This design was run with modified .lib files in place of the original ASAP7 PDK's. Gate delays, capacitances and power were changed (see the excerpt below), so these are not the results of the original ASAP7. The PDK's .lef, .gds and wire RC files are unchanged.

**config.mk**
```make
export PLATFORM = asap7
export DESIGN_NAME = mem_port_arbiter
export DESIGN_NICKNAME = d
export VERILOG_FILES = /design/src/rtl/mem_port_arbiter.sv
export SDC_FILE = /design/constraint.sdc
export NUM_CORES = 1
export LEC_CHECK = 0
export BUFFER_PORTS_ARGS = -buffer_cell BUFx3_ASAP7_75t_R
export CORE_AREA = 1 1 30.7 30.9
export CORNER = WC
export CTS_BUF_LIST = BUFx4_ASAP7_75t_R
export CTS_CLUSTER_DIAMETER = 30
export DETAILED_ROUTE_END_ITERATION = 6
export DIE_AREA = 0 0 31.7 31.9
export HOLD_SLACK_MARGIN = 3.0
export PLACE_DENSITY = 0.47
export SYNTH_ARGS = -nofsm -noshare
export SYNTH_HDL_FRONTEND = slang
export SYNTH_SLANG_ARGS = --single-unit
export WC_NLDM_LIB_FILES = /design/modified/asap7sc7p5t_AO_RVT_SS_nldm_211120.lib /design/modified/asap7sc7p5t_INVBUF_RVT_SS_nldm_220122.lib /design/modified/asap7sc7p5t_OA_RVT_SS_nldm_211120.lib /design/modified/asap7sc7p5t_SIMPLE_RVT_SS_nldm_211120.lib /design/modified/asap7sc7p5t_SEQ_RVT_SS_nldm_220123.lib
```
**constraint.sdc**
```tcl
# times in ps, capacitances in fF
create_clock -name clk -period 860 [get_ports clk]
set_input_delay 43 -clock clk [delete_from_list [all_inputs] [get_ports clk]]
set_output_delay 43 -clock clk [all_outputs]
set_load 1 [all_outputs]
```
**src/rtl/mem_port_arbiter.sv**
```systemverilog
// Two-client block-transfer arbiter sharing one memory port; round-robin on contention, registered outputs.
// Define MEM_ARB_TIMEOUT_EN to add an 8-bit BUSY watchdog that aborts a stalled transfer with c_err.
module mem_port_arbiter #(
  parameter int PA_WIDTH  = 32,
  parameter int BLK_WIDTH = 128
) (
  input  logic                 clk,
  input  logic                 rst_n,
  input  logic [1:0]           c_req,
  input  logic [1:0]           c_we,
  input  logic [PA_WIDTH-1:0]  c0_addr,
  input  logic [PA_WIDTH-1:0]  c1_addr,
  input  logic [BLK_WIDTH-1:0] c0_wblk,
  input  logic [BLK_WIDTH-1:0] c1_wblk,
  output logic [1:0]           c_done,
  output logic [BLK_WIDTH-1:0] c_rblk,
  output logic [1:0]           c_err,
  output logic                 busy,
  output logic                 mem_req,
  output logic                 mem_we,
  output logic [PA_WIDTH-1:0]  mem_addr,
  output logic [BLK_WIDTH-1:0] mem_wblk,
  input  logic                 mem_ack,
  input  logic [BLK_WIDTH-1:0] mem_rblk
);

  localparam logic [1:0] IDLE = 2'd0;
  localparam logic [1:0] BUSY = 2'd1;
  localparam logic [1:0] RESP = 2'd2;

  logic [1:0]           state_q, state_d;
  logic                 id_q, id_d;
  logic                 prio_q, prio_d;
  logic [1:0]           c_done_q, c_done_d;
  logic [BLK_WIDTH-1:0] c_rblk_q, c_rblk_d;
  logic                 busy_q, busy_d;
  logic                 mem_req_q, mem_req_d;
  logic                 mem_we_q, mem_we_d;
  logic [PA_WIDTH-1:0]  mem_addr_q, mem_addr_d;
  logic [BLK_WIDTH-1:0] mem_wblk_q, mem_wblk_d;
  logic                 gnt;
`ifdef MEM_ARB_TIMEOUT_EN
  logic [1:0]           c_err_q, c_err_d;
  logic [7:0]           wdog_q, wdog_d;
`endif

  always_comb begin
    state_d    = state_q;
    id_d       = id_q;
    prio_d     = prio_q;
    c_done_d   = 2'b00;
    c_rblk_d   = c_rblk_q;
    busy_d     = busy_q;
    mem_req_d  = mem_req_q;
    mem_we_d   = mem_we_q;
    mem_addr_d = mem_addr_q;
    mem_wblk_d = mem_wblk_q;
    gnt        = 1'b0;
`ifdef MEM_ARB_TIMEOUT_EN
    c_err_d    = 2'b00;
    wdog_d     = wdog_q;
`endif
    case (state_q)
      IDLE: begin
        if (c_req != 2'b00) begin
          // prio only matters on contention; a lone requester always wins
          gnt        = (c_req == 2'b11) ? prio_q : c_req[1];
          id_d       = gnt;
          mem_we_d   = c_we[gnt];
          mem_addr_d = gnt ? c1_addr : c0_addr;
          mem_wblk_d = gnt ? c1_wblk : c0_wblk;
          mem_req_d  = 1'b1;
          busy_d     = 1'b1;
          state_d    = BUSY;
`ifdef MEM_ARB_TIMEOUT_EN
          wdog_d     = 8'd0;
`endif
        end
      end
      BUSY: begin
        if (mem_ack) begin
          mem_req_d = 1'b0;
          if (!mem_we_q) c_rblk_d = mem_rblk;
          c_done_d  = id_q ? 2'b10 : 2'b01;
          state_d   = RESP;
        end
`ifdef MEM_ARB_TIMEOUT_EN
        else if (wdog_q == 8'hFF) begin
          mem_req_d = 1'b0;
          c_err_d   = id_q ? 2'b10 : 2'b01;
          prio_d    = ~id_q;
          busy_d    = 1'b0;
          state_d   = IDLE;
        end else begin
          wdog_d = wdog_q + 8'd1;
        end
`endif
      end
      RESP: begin
        busy_d  = 1'b0;
        prio_d  = ~id_q;
        state_d = IDLE;
      end
      default: state_d = IDLE;
    endcase
  end

  always_ff @(posedge clk or negedge rst_n) begin
    if (!rst_n) begin
      state_q    <= IDLE;
      id_q       <= 1'b0;
      prio_q     <= 1'b0;
      c_done_q   <= 2'b00;
      c_rblk_q   <= '0;
      busy_q     <= 1'b0;
      mem_req_q  <= 1'b0;
      mem_we_q   <= 1'b0;
      mem_addr_q <= '0;
      mem_wblk_q <= '0;
`ifdef MEM_ARB_TIMEOUT_EN
      c_err_q    <= 2'b00;
      wdog_q     <= 8'd0;
`endif
    end else begin
      state_q    <= state_d;
      id_q       <= id_d;
      prio_q     <= prio_d;
      c_done_q   <= c_done_d;
      c_rblk_q   <= c_rblk_d;
      busy_q     <= busy_d;
      mem_req_q  <= mem_req_d;
      mem_we_q   <= mem_we_d;
      mem_addr_q <= mem_addr_d;
      mem_wblk_q <= mem_wblk_d;
`ifdef MEM_ARB_TIMEOUT_EN
      c_err_q    <= c_err_d;
      wdog_q     <= wdog_d;
`endif
    end
  end

  assign c_done   = c_done_q;
  assign c_rblk   = c_rblk_q;
  assign busy     = busy_q;
  assign mem_req  = mem_req_q;
  assign mem_we   = mem_we_q;
  assign mem_addr = mem_addr_q;
  assign mem_wblk = mem_wblk_q;
`ifdef MEM_ARB_TIMEOUT_EN
  assign c_err    = c_err_q;
`else
  assign c_err    = 2'b00;
`endif

endmodule

```
**asap7_excerpts/config.mk**
```make
# From asap7/config.mk (excerpt)
# A value set with ?= is a default, which the design's own settings replace.
export DONT_USE_CELLS          = *x1p*_ASAP7* *xp*_ASAP7*
export DONT_USE_CELLS          += SDF* ICG*
export IO_PLACER_H             ?= M4
export IO_PLACER_V             ?= M5
export MIN_ROUTING_LAYER       ?= M2
export MIN_CLK_ROUTING_LAYER   ?= M4
export MAX_ROUTING_LAYER       ?= M7
```
**asap7_excerpts/tech.lef**
```lef
# From asap7/lef/asap7_tech_1x_201209.lef (excerpt)
LAYER M1
  TYPE ROUTING ;
  DIRECTION VERTICAL ;
  PITCH 0.036 ;
  WIDTH 0.018 ;
END M1
LAYER M2
  TYPE ROUTING ;
  DIRECTION HORIZONTAL ;
  WIDTH 0.018 ;
  PITCH 0.045 0.036 ;
END M2
LAYER M3
  TYPE ROUTING ;
  DIRECTION VERTICAL ;
  PITCH 0.036 ;
  WIDTH 0.018 ;
END M3
LAYER M4
  TYPE ROUTING ;
  DIRECTION HORIZONTAL ;
  PITCH 0.048 ;
  WIDTH 0.024 ;
END M4
LAYER M5
  TYPE ROUTING ;
  DIRECTION VERTICAL ;
  PITCH 0.048 ;
  WIDTH 0.024 ;
END M5
LAYER M6
  TYPE ROUTING ;
  DIRECTION HORIZONTAL ;
  PITCH 0.064 ;
  WIDTH 0.032 ;
END M6
LAYER M7
  TYPE ROUTING ;
  DIRECTION VERTICAL ;
  PITCH 0.064 ;
  WIDTH 0.032 ;
  TYPE ROUTING ;
  DIRECTION VERTICAL ;
END M7
# From asap7/lef/asap7sc7p5t_28_R_1x_220121a.lef (excerpt)
SITE asap7sc7p5t
  CLASS CORE ;
  SIZE 0.054 BY 0.270 ;
END asap7sc7p5t
```
**asap7_excerpts/setRC.tcl**
```tcl
# From asap7/setRC.tcl (excerpt)
# Resistance in kohm and capacitance in fF, per um of wire. Final timing uses extracted values instead.
set_layer_rc -layer M2 -resistance 4.62311E-02 -capacitance 1.84542E-01
set_layer_rc -layer M3 -resistance 3.63251E-02 -capacitance 1.53955E-01
set_layer_rc -layer M4 -resistance 2.03083E-02 -capacitance 1.89434E-01
set_layer_rc -layer M5 -resistance 1.93005E-02 -capacitance 1.71593E-01
set_layer_rc -layer M6 -resistance 1.18619E-02 -capacitance 1.76146E-01
set_layer_rc -layer M7 -resistance 1.25311E-02 -capacitance 1.47030E-01
set_wire_rc -signal -resistance 3.23151E-02 -capacitance 1.73323E-01
set_wire_rc -clock -resistance 5.13971E-02 -capacitance 1.44549E-01
```
**asap7_excerpts/modified/cells.lib**
```liberty
/* Modified .lib (not the original ASAP7 values) */
/* An excerpt, not the whole library; the values are the modified ones that the flow read. Cells:
   for some kinds of gate, the type with the most instances after synthesis of run 1. It also covers
   part of the worst setup path after layout of run 1. Delay tables are given for some arcs of that
   path, cut to the rows and columns near its slews and loads. Of an arc's conditions, only those
   that set its delay on the path are kept. The other tables are samples, cut to their first index
   points. All files have the units and conditions of the first. Other cells, attributes and tables
   are omitted. */
/* /design/modified/asap7sc7p5t_AO_RVT_SS_nldm_211120.lib (modified) */
library (asap7sc7p5t_AO_RVT_SS_nldm_211120) {
  delay_model : table_lookup;
  capacitive_load_unit (1,ff);
  leakage_power_unit : "1pW";
  time_unit : "1ps";
  voltage_unit : "1V";
  nom_voltage : 0.63;
  lu_table_template (delay_template_7x7_x1) {
    variable_1 : input_net_transition;
    variable_2 : total_output_net_capacitance;
  }
  power_lut_template (power_template_7x7_x1) {
    variable_1 : input_transition_time;
    variable_2 : total_output_net_capacitance;
  }
  cell (AO21x1_ASAP7_75t_R) {
    area : 0.08748;
    leakage_power () {
      value : 1005.21;
    }
    pin (Y) {
      direction : output;
      function : "(A1 * A2) + (B)";
      max_capacitance : 46.08;
      timing () {
        related_pin : "B";
        timing_sense : positive_unate;
        timing_type : combinational;
        when : "(!A1 * A2)";
        cell_rise (delay_template_7x7_x1) {
          index_1 ("5, 10, 20");
          index_2 ("0.72, 1.44");
          values ( \
            "32.8227, 41.0917", \
            "35.8743, 44.1034", \
            "41.756, 49.9778" \
          );
        }
      }
      internal_power () {
        related_pin : "B";
        when : "(!A1 * !A2)";
        rise_power (power_template_7x7_x1) {
          index_1 ("5, 10");
          index_2 ("0.72, 1.44, 2.88");
          values ( \
            "0.0602742, 0.0622515, 0.0637626", \
            "0.0585283, 0.060582, 0.0622359" \
          );
        }
      }
    }
    pin (A1) {
      direction : input;
      capacitance : 0.612262;
    }
    pin (A2) {
      direction : input;
      capacitance : 0.62862;
    }
    pin (B) {
      direction : input;
      capacitance : 0.629678;
    }
  }
}
/* /design/modified/asap7sc7p5t_INVBUF_RVT_SS_nldm_220122.lib (modified) */
library (asap7sc7p5t_INVBUF_RVT_SS_nldm_211120) {
  lu_table_template (delay_template_7x7_x1) {
    variable_1 : input_net_transition;
    variable_2 : total_output_net_capacitance;
  }
  power_lut_template (power_template_7x7_x1) {
    variable_1 : input_transition_time;
    variable_2 : total_output_net_capacitance;
  }
  cell (BUFx2_ASAP7_75t_R) {
    area : 0.0729;
    leakage_power () {
      value : 1772.75;
    }
    pin (Y) {
      direction : output;
      function : "A";
      max_capacitance : 92.16;
      timing () {
        related_pin : "A";
        timing_sense : positive_unate;
        timing_type : combinational;
        cell_fall (delay_template_7x7_x1) {
          index_1 ("80, 160");
          index_2 ("1.44, 2.88");
          values ( \
            "81.7378, 89.6816", \
            "104.952, 113.747" \
          );
        }
      }
    }
    pin (A) {
      direction : input;
      capacitance : 0.562215;
    }
  }
  cell (INVx1_ASAP7_75t_R) {
    area : 0.04374;
    leakage_power () {
      value : 622.299;
    }
    pin (Y) {
      direction : output;
      function : "!A";
      max_capacitance : 46.08;
      internal_power () {
        related_pin : "A";
        rise_power (power_template_7x7_x1) {
          index_1 ("5, 10, 20");
          index_2 ("0.72, 1.44, 2.88");
          values ( \
            "0.0728676, 0.0739925, 0.0747921", \
            "0.0707846, 0.0723879, 0.0733306", \
            "0.0683978, 0.0695063, 0.0706876" \
          );
        }
      }
    }
    pin (A) {
      direction : input;
      capacitance : 0.746608;
    }
  }
  cell (INVx4_ASAP7_75t_R) {
    area : 0.08748;
    pin (Y) {
      direction : output;
      function : "!A";
      max_capacitance : 184.32;
      timing () {
        related_pin : "A";
        timing_sense : negative_unate;
        timing_type : combinational;
        cell_rise (delay_template_7x7_x1) {
          index_1 ("40, 80, 160");
          index_2 ("23.04, 46.08");
          values ( \
            "80.587, 135.402", \
            "103.07, 157.266", \
            "140.399, 202.406" \
          );
        }
      }
    }
    pin (A) {
      direction : input;
      capacitance : 2.80051;
    }
  }
}
/* /design/modified/asap7sc7p5t_OA_RVT_SS_nldm_211120.lib (modified) */
library (asap7sc7p5t_OA_RVT_SS_nldm_211120) {
  lu_table_template (delay_template_7x7_x1) {
    variable_1 : input_net_transition;
    variable_2 : total_output_net_capacitance;
  }
  cell (OA21x2_ASAP7_75t_R) {
    area : 0.10206;
    leakage_power () {
      value : 2021.5;
    }
    pin (Y) {
      direction : output;
      function : "(A1 * B) + (A2 * B)";
      max_capacitance : 92.16;
      timing () {
        related_pin : "A1";
        timing_sense : positive_unate;
        timing_type : combinational;
        cell_rise (delay_template_7x7_x1) {
          index_1 ("5, 10, 20");
          index_2 ("1.44, 2.88");
          values ( \
            "47.4098, 56.5192", \
            "49.8136, 58.9356", \
            "55.2337, 64.3122" \
          );
        }
      }
    }
    pin (A1) {
      direction : input;
      capacitance : 0.523265;
    }
    pin (A2) {
      direction : input;
      capacitance : 0.553782;
    }
    pin (B) {
      direction : input;
      capacitance : 0.54224;
    }
  }
}
/* /design/modified/asap7sc7p5t_SIMPLE_RVT_SS_nldm_211120.lib (modified) */
library (asap7sc7p5t_SIMPLE_RVT_SS_nldm_211120) {
  lu_table_template (delay_template_7x7_x1) {
    variable_1 : input_net_transition;
    variable_2 : total_output_net_capacitance;
  }
  cell (AND5x1_ASAP7_75t_R) {
    area : 0.11664;
    leakage_power () {
      value : 1186.85;
    }
    pin (Y) {
      direction : output;
      function : "(A * B * C * D * E)";
      max_capacitance : 368.64;
      timing () {
        related_pin : "C";
        timing_sense : positive_unate;
        timing_type : combinational;
        cell_rise (delay_template_7x7_x1) {
          index_1 ("80, 160");
          index_2 ("5.76, 11.52, 23.04");
          values ( \
            "132.269, 180.236, 274.147", \
            "147.637, 196.267, 290.321" \
          );
        }
      }
    }
    pin (A) {
      direction : input;
      capacitance : 0.620521;
    }
    pin (B) {
      direction : input;
      capacitance : 0.558681;
    }
    pin (C) {
      direction : input;
      capacitance : 0.556973;
    }
    pin (D) {
      direction : input;
      capacitance : 0.556601;
    }
    pin (E) {
      direction : input;
      capacitance : 0.605647;
    }
  }
  cell (NAND2x1_ASAP7_75t_R) {
    area : 0.08748;
    leakage_power () {
      value : 1285.07;
    }
    pin (Y) {
      direction : output;
      function : "(!A) + (!B)";
      max_capacitance : 46.08;
      timing () {
        related_pin : "A";
        timing_sense : negative_unate;
        timing_type : combinational;
        cell_rise (delay_template_7x7_x1) {
          index_1 ("5, 10");
          index_2 ("0.72, 1.44, 2.88");
          values ( \
            "25.8145, 33.9999, 50.0259", \
            "28.65, 36.9057, 52.9982" \
          );
        }
      }
    }
    pin (A) {
      direction : input;
      capacitance : 1.29486;
    }
    pin (B) {
      direction : input;
      capacitance : 1.29422;
    }
  }
  cell (OR3x1_ASAP7_75t_R) {
    area : 0.08748;
    leakage_power () {
      value : 1466.12;
    }
    pin (Y) {
      direction : output;
      function : "(A) + (B) + (C)";
      max_capacitance : 46.08;
      timing () {
        related_pin : "A";
        timing_sense : positive_unate;
        timing_type : combinational;
        cell_rise (delay_template_7x7_x1) {
          index_1 ("5, 10, 20");
          index_2 ("0.72, 1.44, 2.88");
          values ( \
            "20.7909, 26.0579, 36.1507", \
            "22.6757, 27.9687, 38.109", \
            "26.4345, 31.6994, 41.7245" \
          );
        }
      }
    }
    pin (A) {
      direction : input;
      capacitance : 0.648031;
    }
    pin (B) {
      direction : input;
      capacitance : 0.602866;
    }
    pin (C) {
      direction : input;
      capacitance : 0.60348;
    }
  }
  cell (TIEHIx1_ASAP7_75t_R) {
    area : 0.04374;
    leakage_power () {
      value : 0.812534;
    }
    pin (H) {
      direction : output;
      function : "1";
    }
  }
}
/* /design/modified/asap7sc7p5t_SEQ_RVT_SS_nldm_220123.lib (modified) */
library (asap7sc7p5t_SEQ_RVT_SS_nldm_220123) {
  lu_table_template (delay_template_7x7) {
    variable_1 : input_net_transition;
    variable_2 : total_output_net_capacitance;
  }
  power_lut_template (passive_power_template_7x1) {
    variable_1 : input_transition_time;
  }
  cell (DFFASRHQNx1_ASAP7_75t_R) {
    area : 0.37908;
    leakage_power () {
      value : 4084.48;
    }
    pin (QN) {
      direction : output;
      function : "IQN";
      max_capacitance : 46.08;
      timing () {
        related_pin : "CLK";
        timing_sense : non_unate;
        timing_type : rising_edge;
        cell_fall (delay_template_7x7) {
          index_1 ("40, 80");
          index_2 ("1.44, 2.88, 5.76");
          values ( \
            "162.393, 184.992, 217.636", \
            "179.966, 202.566, 235.244" \
          );
        }
      }
    }
    pin (CLK) {
      direction : input;
      capacitance : 0.494739;
      internal_power () {
        when : "(!D * !RESETN * !SETN * !QN)";
        rise_power (passive_power_template_7x1) {
          index_1 ("5, 10");
          values ( \
            "0.227127, 0.225445" \
          );
        }
      }
    }
    pin (D) {
      direction : input;
      capacitance : 0.601705;
    }
    pin (RESETN) {
      direction : input;
      capacitance : 0.802588;
    }
    pin (SETN) {
      direction : input;
      capacitance : 1.17011;
    }
    ff (IQN,IQNN) {
      clear : "!SETN";
      clocked_on : "CLK";
      next_state : "!D";
      preset : "!RESETN";
    }
  }
}
```
(results with the modified .lib)
==> The excerpt's cells in the synthesized netlist of run 1 <==
{ "synth_cell_usage": {"columns": ["cell_type", "n", "total_area_um2"], "rows": [
  ["INVx1", 461, 20.164],
  ["DFFASRHQNx1", 297, 112.587],
  ["AO21x1", 288, 25.194],
  ["NAND2x1", 165, 14.434],
  ["OA21x2", 162, 16.534],
  ["BUFx2", 147, 10.716],
  ["AND5x1", 128, 14.930],
  ["OR3x1", 2, 0.175],
  ["TIEHIx1", 1, 0.044],
  ["other types (13)", 206, 29.043],
  ["total", 1857, 243.821]
]} }

==> Worst setup path after layout of run 1, arc by arc <==
Extracted parasitics: loads include the wires, and delays are computed at the effective capacitance, not at the whole load.
{ "layout_path_start": {"path_kind": "register to register", "launch_clk_at_ps": 271.0} }
{ "layout_path_arcs": {"columns": ["cell_type", "arc", "edge_in_out", "wire_delay_in_ps", "input_transition_ps", "fanout", "load_fF", "arc_delay_ps", "out_arrival_ps"], "rows": [
  ["DFFASRHQNx1", "CLK to QN", "rise to fall", 0.0, 41.5, 6, 3.84, 196.3, 467.3],
  ["BUFx2", "A to Y", "fall to fall", 0.4, 112.8, 1, 2.85, 99.3, 567.1],
  ["INVx4", "A to Y", "fall to rise", 0.1, 40.9, 32, 26.49, 84.9, 652.1],
  ["BUFx10", "A to Y", "rise to rise", 1.8, 157.5, 42, 32.18, 133.1, 787.0],
  ["AND5x1", "C to Y", "rise to rise", 21.0, 121.5, 1, 0.79, 98.5, 906.5],
  ["BUFx2", "A to Y", "rise to rise", 0.1, 38.3, 1, 0.73, 53.6, 960.1],
  ["AO21x1", "B to Y", "rise to rise", 0.1, 19.9, 1, 1.02, 45.0, 1005.3],
  ["BUFx2", "A to Y", "rise to rise", 0.1, 45.7, 1, 0.89, 57.8, 1063.2]
]} }
{ "layout_capture": {"arrival_time_ps": 1063.3, "t_required_ps": 1087.6, "slack_ps": 24.3} }

(results with the modified .lib)
==> results of run 1 <==
-- registers in the layout (all words and copies together), names as in the netlist --
signal / flops
c_rblk: 128
mem_wblk: 128
mem_addr: 32
c_done: 2
state_q: 2
busy: 1
id_q: 1
mem_req: 1
mem_we: 1
prio_q: 1
-- report_power, final --
| part | internal (µW) | switching, µW | total [µW] |
|---|---|---|---|
| registers | 587 | 107 | 695 |
| logic | 540 | 572 | 1120 |
| clock network | 127 | 137 | 264 |
| total | 1250 | 816 | 2080 |
-- path summary, 6_finish.rpt --
kind | to | slack (ps) | cells after the start
setup / recovery | c_rblk[22] | 24 | 7
hold / removal | mem_wblk[9] | -140 | 4
setup reg to reg | c_rblk[22] | 24 | 7
hold reg to reg | mem_req | 145 | 1
max in group asynchronous | mem_wblk[18] | 556 | 9
min in group asynchronous | mem_wblk[7] | 51 | 8
-- per-stage QoR --
step / utilization [%] / power [µW] / hold slack, ps / worst slack [ps]
detailed placement: 36.5 / 1650 / 51.0 / 117
global route: 49.2 / 2170 / -177 / 5.98
floorplan: - / 1290 / -1.91 / 197
finish: 49.2 / 2080 / -140 / 24.3
CTS: 42.8 / 2000 / -169 / 38.5
global placement: 36.5 / 1650 / 53.2 / 125
-- worst reg2reg max path: cells and delay by family (launching register included) --
kind | cells | stage delay [ps]
AOI/OAI and AO/OA | 1 | 45
DFF | 1 | 196
and+or+nand+nor | 1 | 119
buffers and inverters | 5 | 431
-- placed cells by master (no fill, tap or decap) --
cell type    instances
NAND2x1            164
OA211x2              1
TIELOx1              2
BUFx12f              1
AND5x1             128
BUFx6f               7
OA22x2               1
OAI21x1              1
AOI21x1              3
OA21x2             162
BUFx3              754
BUFx4               84
AOI22x1            161
AND3x1               2
BUFx12               1
NAND2x2              1
AND2x2               3
BUFx24               2
INVx2                3
OR3x1                2
BUFx10              11
INVx1              474
TIEHIx1            297
BUFx5                9
OR4x1                1
DFFASRHQNx1        297
BUFx8                3
AO21x1             288
BUFx2             1394
INVx4                1
-- cells by family (layout without fill, tap and decap cells) --
group,Yosys count,count (layout),share of synthesized area [%]
other,2,299,0.0359
AND/OR/NAND/NOR,301,301,12.3
AO/OA/AOI/OAI,617,617,27.0
buffers and inverters,640,2744,14.4
flip-flops,297,297,46.2
-- cell type report --
type                       instances  area share, %
sequential                       297           26.0
inverter                         461           4.67
timing repair buffer            2182           40.1
tie                              299           3.02
multi-input combinational        918           22.2
tap                              276           1.86
clock inverter                    17          0.182
clock buffer                      84           1.98
-- per-layer routing --
layer  GRT usage, %  up-vias
M1                -    10600
M2             24.4    14800
M3             19.2     2021
M4             6.73      409
M5             3.43        6
M6                0        0
M7                0        -
-- timing repair --
item / CTS / global route
setup buffers: 0 / 0
endpoints found under the setup margin: 0 / 1
hold buffers: 632 / 756
endpoints found under the hold margin: 590 / 261
-- synth_stat cells, types with 3 or more instances --
cell	count	share of area (%)
AOI21x1	3	0.14
INVx1	461	8.3
BUFx6f	16	0.96
DFFASRHQNx1	297	46
AND2x2	3	0.11
NAND2x1	165	5.9
AND5x1	128	6.1
BUFx4f	12	0.57
BUFx3	3	0.11
OA21x2	162	6.8
AO21x1	288	10
BUFx2	147	4.4
AOI22x1	161	9.6
==> metrics, run 1 <==
CTS Buf Count=57; GP Congestion=0.582; critical path launch point=state_q[0]; CTS tree=built; Storage cell area=113 µm²; Slew HR=3.37%; Worst-Margin Slew=309 ps; Root Buffer=BUFx4; PD cells=4790 nW/µm²; core box area=880 µm²; CP dominant cell by count=BUFx2; Placed Area=between 300 and 400 µm²; area of the multi-input gates=96.1 µm²; reg2reg start=state_q[0]; CP Max Fanout=42; total gr overflow=0; global-route usage over all layers=approximately 11%; antenna-violating nets left=0; CP Data Arrival Time=1063 ps; hold_ws=-140 ps; detailed placement HPWL=roughly 6.6 mm; WP data required=1088 ps; Fmax achieved=1200 MHz; wl on M2=3.52 mm; final cell count without fillers=4534; CP Launch Type=flop; Setup CP Type=reg2reg; hold path startpoint=c1_wblk[9]; Avg Cell Area, Syn=0.131 µm²; largest net degree at the start of global routing=100; Via Count=27800; Clock Sinks=297; endpoint class of the critical path=flop; # IOs=between 700 and 800; Pre-antenna DRT Iters=4; yosys warns=1; placed insts=3043; vias per inst=6.12; clk_skew=approximately 24 ps; TNS Setup=0 ps; Netlist Area Pre-Place=approximately 240 µm²; final number of setup-violating endpoints=0; Antenna diodes=0; share of cells above drive strength 1=57.3%; slowest library cell on the worst path=DFFASRHQNx1; Synth Flop Type=DFFASRHQNx1; Initial Util=27.7%; sequential cell area fraction in the yosys report=46.2%; CP max stage delay=196 ps; status=finished with violations; DR iter-0 viols=around 530; Crit path max-delay family=buffers and inverters; Yosys reg bits=297; Slew Viols, Final=0; Unique masters post-synth=22; die area=~1000 µm²; design area=433 µm²; drt total wl=9.80 mm; DRC=0; Worst-path clk slew=about 50 ps; chip width=approximately 32 µm; total length of routed M3 wires=4.28 mm; Layout fillers=between 4000 and 5000; RSZ-0062 raised after global routing=false; cell count after synthesis=approximately 1900; Critical path buffers and inverters=5; post-DR wirelength/cell=~2.2 µm; die height=31.9 µm; Final Hold Viols=130; HP Class=in2reg; Nets=4671; Lkg Pwr=4.37 µW; period utilization=97.2%; worst-path cell chain=BUFx2 -> INVx4 -> BUFx10 -> AND5x1 -> BUFx2 -> AO21x1 -> BUFx2; peak supply drop=between 2 and 2.5 mV; area delta synth->final=77.6%; Max Cap Viol=0; failing checks=hold timing; CTS Buffer Depth=3; Clock Latency Late Sink=278 ps; # rows=110; vias in the first global route=23300; first-pass GRT wire length=13.7 mm; M4 WL=1.50 mm; Async S/R FF share, synth=100%; Port Buffers=747; CTS H-tree lvls=2; fin crit period=836 ps
No activity file was read; power rests on OpenSTA's default activity.
==> run 2: changes to the inputs <==
Settings changed: CORE_AREA 1 1 30.7 30.9 to 1 1 24.8 25, DIE_AREA 0 0 31.7 31.9 to 0 0 25.8 26, PLACE_DENSITY 0.47 to 0.68, SLEW_MARGIN set to 25.
(results with the modified .lib)
==> run 2 against run 1 <==
The flow finishes with violations (hold timing, setup timing). Die area decreased by 34%. Critical endpoint is now mem_wblk[11]. Flip-flop and latch count did not move. Largest cell class unchanged. Via count rose by 7.6%.
==> metrics, run 2 (synthesis gave the netlist of run 1 again) <==
status=finished with violations; failing checks=hold timing, setup timing; Lkg Pwr=between 4 and 5 µW; leading cell type in the layout, fill and taps excluded=BUFx2; CP Launch Type=flop; Placed Area=319 µm²; total power=2170 µW; CTS Buffer Depth=3; CTS tree=built; wl on M2=approximately 2.8 mm; M4 WL=2.04 mm; Clock Latency Late Sink=around 280 ps; PnR worst setup slack=-24.0 ps; area of the multi-input gates=just under 100 µm²; area delta synth->final=78.2%; first-pass GRT wire length=about 13 mm; antenna-violating nets left=0; reg2reg start=state_q[1]; design area=434 µm²; Worst-path clk slew=50 ps; # rows=88; Pre-antenna DRT Iters=4; hold_ws=-136 ps; CP Max Fanout=42; chip width=~26 µm; Antenna diodes=0; CTS H-tree lvls=2; Root Buffer=BUFx4; RSZ-0062 raised after global routing=true; Hold Path Depth=4; CP Data Arrival Time=1107 ps; # IOs=750; DRC=0; vias in the first global route=23300; cell depth of the worst flop-to-flop path=7; Initial Util=43.2%; Port Buffers=747; endpoint class of the critical path=flop; commonest non-fill, non-tap cells in the layout=1347 x BUFx2, 747 x BUFx3, 475 x INVx1, 297 x DFFASRHQNx1, 297 x TIEHIx1; r2r endpoint=mem_wblk[11]; Fmax achieved=1130 MHz; Setup CP Type=reg2reg; Final Hold Viols=130; largest net degree at the start of global routing=110; Nets=4636; WP data required=1083 ps; core box area=565 µm²; die height=26 µm; clk_skew=approximately 31 ps; period utilization=103%; Slew HR=between 20% and 30%; fin crit period=884 ps; hold path startpoint=c1_wblk[121]; Layout fillers=2173; GP Congestion=0.598; final number of setup-violating endpoints=2; drt total wl=roughly 11 mm; global-route usage over all layers=~16%; R2R Setup Slk=-24 ps; Storage cell area=113 µm²; detailed placement HPWL=5.92 mm; die area=671 µm²; Slew Viols, Final=0; Max Cap Viol=0; DR iter-0 viols=630; HP Class=in2reg; Clock Sinks=297; total gr overflow=0; Via Count=approximately 30000; share of cells above drive strength 1=56.8%; vias per inst=6.80; post-DR wirelength/cell=2.43 µm; CTS Buf Count=53; total length of routed M3 wires=about 5.2 mm; hold endpoint=mem_wblk[121]; peak supply drop=about 2.9 mV; PD cells=about 5000 nW/µm²; Worst-Margin Slew=roughly 250 ps
-- run 2: changes by cell type in the layout (fill, tap and decap cells not counted), moves of 5 or more --
cell | before | now
BUFx4 | 84 | 76
BUFx3 | 754 | 747
BUFx2 | 1394 | 1347
BUFx16f | 0 | 5
BUFx24 | 2 | 17
-- run 2: how the worst max path moves through the flow --
| stage | from | to | slack [ps] | depth (start not counted) |
|---|---|---|---|---|
| floorplan | state_q[0] | mem_addr[0] | 197 | 6 |
| global placement | state_q[1] | mem_addr[0] | 130 | 4 |
| detailed placement | prio_q | mem_wblk[28] | 115 | 6 |
| CTS | state_q[0] | c_rblk[22] | 40 | 6 |
| global route | state_q[1] | mem_wblk[11] | -14 | 7 |
| finish | state_q[1] | mem_wblk[11] | -24 | 7 |
-- run 2: through the flow --
step                      hold WS (ps)  cells  utilization (%)  setup slack (ps)  setup TNS [ps]
after CTS                         -160   3635             66.0              40.0               0
after global routing              -160   4395             77.0             -14.0           -28.4
after floorplan                  -1.91   2154                -               197               0
after detailed placement          58.1   2933             56.6               115               0
final                             -136   4395             77.0             -24.0           -26.2
after global placement            63.6   2927             56.3               130               0
-- run 2: area by class of cell --
type / count / share of cell area [%]
repair buffers: 2151 / 41.2
flip-flops and latches: 297 / 25.9
multi-input cells: 918 / 22.1
inverters: 461 / 4.65
tie cells: 299 / 3.01
clock buffers: 74 / 1.74
well taps: 176 / 1.18
clock inverters: 19 / 0.215
-- run 2: repair_timing --
item | in CTS | in global routing
setup buffers | 0 | 4
hold endpoints to repair | 590 | 244
endpoints found under the setup margin | 0 | 90
hold buffers | 609 | 735
-- run 2: report_power, final --
| group | switching (µW) | internal [µW] |
|---|---|---|
| Sequential | 116 | 587 |
| Combinational | 618 | 597 |
| Clock | 137 | 113 |
-- run 2: layer usage --
layer  part of all wire (%)  global-route usage (%)
M4                       19                    9.09
M7                        0                       0
M2                       26                    32.2
M6                    0.056                       0
M5                      6.1                    5.78
M3                       49                    29.7
-- run 2: critical path: stages (launching register included) --
cell and delay, ps:
DFFASRHQNx1 177, BUFx2 91, NAND2x2 51, BUFx24 90, BUFx24 85, BUFx24 124
AOI22x1 74, BUFx2 74
==> run 3: changes to the inputs <==
Settings changed: RECOVER_POWER set to 25.
(results with the modified .lib)
==> run 3 against run 2 <==
The flow finishes with violations (hold timing, slew limit, setup timing). Cell count unchanged. Wire length about the same. Clock power about the same.
==> metrics, run 3 (synthesis gave the netlist of run 1 again) <==
endpoint class of the critical path=flop; Clock Latency Late Sink=284 ps; CP Data Arrival Time=1108 ps; HP Class=in2reg; failing checks=hold timing, slew limit, setup timing; Fmax achieved=1130 MHz; vias in the first global route=about 23000; Placed Area=319 µm²; Root Buffer=BUFx4; CTS Buf Count=53; period utilization=103%; Port Buffers=747; DR top layer=M6; # IOs=750; post-DR wirelength/cell=around 2.4 µm; share of cells above drive strength 1=56.8%; antenna-violating nets left=0; detailed placement HPWL=5.92 mm; chip width=between 20 and 30 µm; GP Congestion=0.598; Max Cap Viol=0; Nets=4636; total power=roughly 2200 µW; hold_ws=-137 ps; largest net degree at the start of global routing=110; drt total wl=10.7 mm; Setup CP Type=reg2reg; final cell count without fillers=4395; area delta synth->final=77.0%; DRC=0; RSZ-0062 raised after global routing=true; # rows=88; core box area=between 500 and 600 µm²; first-pass GRT wire length=13.3 mm; Final Hold Viols=130; leading cell type in the layout, fill and taps excluded=BUFx2; status=finished with violations; clk_skew=between 30 and 40 ps; die area=about 670 µm²; Slew HR=-60.6%; final core occ=between 70 and 80%; peak supply drop=2.86 mV; final number of setup-violating endpoints=2; Pre-antenna DRT Iters=4; fin crit period=885 ps; Worst-Margin Slew=514 ps; placed insts=between 2000 and 3000; CP Launch Type=flop; total length of routed M3 wires=roughly 5.2 mm; Lkg Pwr=~4.4 µW; CP Max Fanout=42; CTS H-tree lvls=2; DR iter-0 viols=609; Initial Util=43.2%; Worst-path clk slew=50 ps; wl on M2=2.79 mm; commonest non-fill, non-tap cells in the layout=1358 x BUFx2, 747 x BUFx3, 475 x INVx1, 297 x DFFASRHQNx1, 297 x TIEHIx1; vias per inst=6.80; die height=26 µm; CTS Buffer Depth=3; global-route usage over all layers=15.5%; Slew Viols, Final=258; design area=roughly 430 µm²; Antenna diodes=0; Clock Sinks=297; PD cells=5030 nW/µm²; M4 WL=2.04 mm; total gr overflow=0; Via Count=29900; Layout fillers=2205; WP data required=1083 ps; PnR worst setup slack=-24.9 ps; CTS tree=built
run 3: changes by cell type in the layout (fill, tap and decap cells not counted):
| cell | previous run | this run |
|---|---|---|
| BUFx16f | 5 | 4 |
| BUFx24 | 17 | 12 |
| BUFx5 | 6 | 5 |
| BUFx10 | 13 | 8 |
| BUFx2 | 1347 | 1358 |
| BUFx12f | 4 | 3 |
| BUFx4 | 76 | 78 |
run 3: area by class of cell:
class,count,area (µm²),share of cell area (%)
Sequential cell,297,113,26.1
Clock inverter,19,0.933,0.216
Clock buffer,74,7.55,1.75
Tie cell,299,13.1,3.03
Multi-Input combinational cell,918,96.1,22.3
Inverter,461,20.2,4.68
Tap cell,176,5.13,1.19
Timing Repair Buffer,2151,176,40.8
run 3: where the power goes:
part	internal [µW]	leakage (µW)	switching, µW	total (µW)
sequential	587	0.744	116	704
combinational	594	3.56	617	1210
clock	113	0.123	137	251
total	1290	4.43	870	2170
run 3: per-layer routing:
layer / global-route usage, % / up-vias
M7: 0 / -
M6: 0 / 0
M5: 5.78 / 6
M4: 9.09 / 623
M3: 29.7 / 3689
M2: 32.2 / 15100
M1: - / 10500
run 3: timing repair:
action	CTS	global route
setup buffers	0	4
hold endpoints to repair	590	244
setup endpoints to repair	0	90
hold buffers	609	735
run 3: final timing paths:
kind | cells after the start | start | to | slack [ps]
max | 7 | state_q[1] | mem_wblk[11] | -25
min | 4 | c1_wblk[121] | mem_wblk[121] | -137
max reg2reg | 7 | state_q[1] | mem_wblk[11] | -25
min reg2reg | 1 | mem_req | mem_req | 143
max in group asynchronous | 8 | rst_n | c_rblk[38] | 101
min in group asynchronous | 6 | rst_n | c_rblk[123] | 36
run 3: worst max-delay path, cell delays in order, from the launching register on:
cell and delay [ps]:
DFFASRHQNx1 176, BUFx2 91, NAND2x2 51, BUFx24 90
BUFx24 85, BUFx24 123, AOI22x1 74, BUFx2 74
run 3: stage by stage:
stage	TNS, ps	setup WS, ps
final	-26.6	-24.9
after global routing	-28.4	-14.0
after CTS	0	40.0
after detailed placement	0	115
after global placement	0	130
after floorplan	0	197
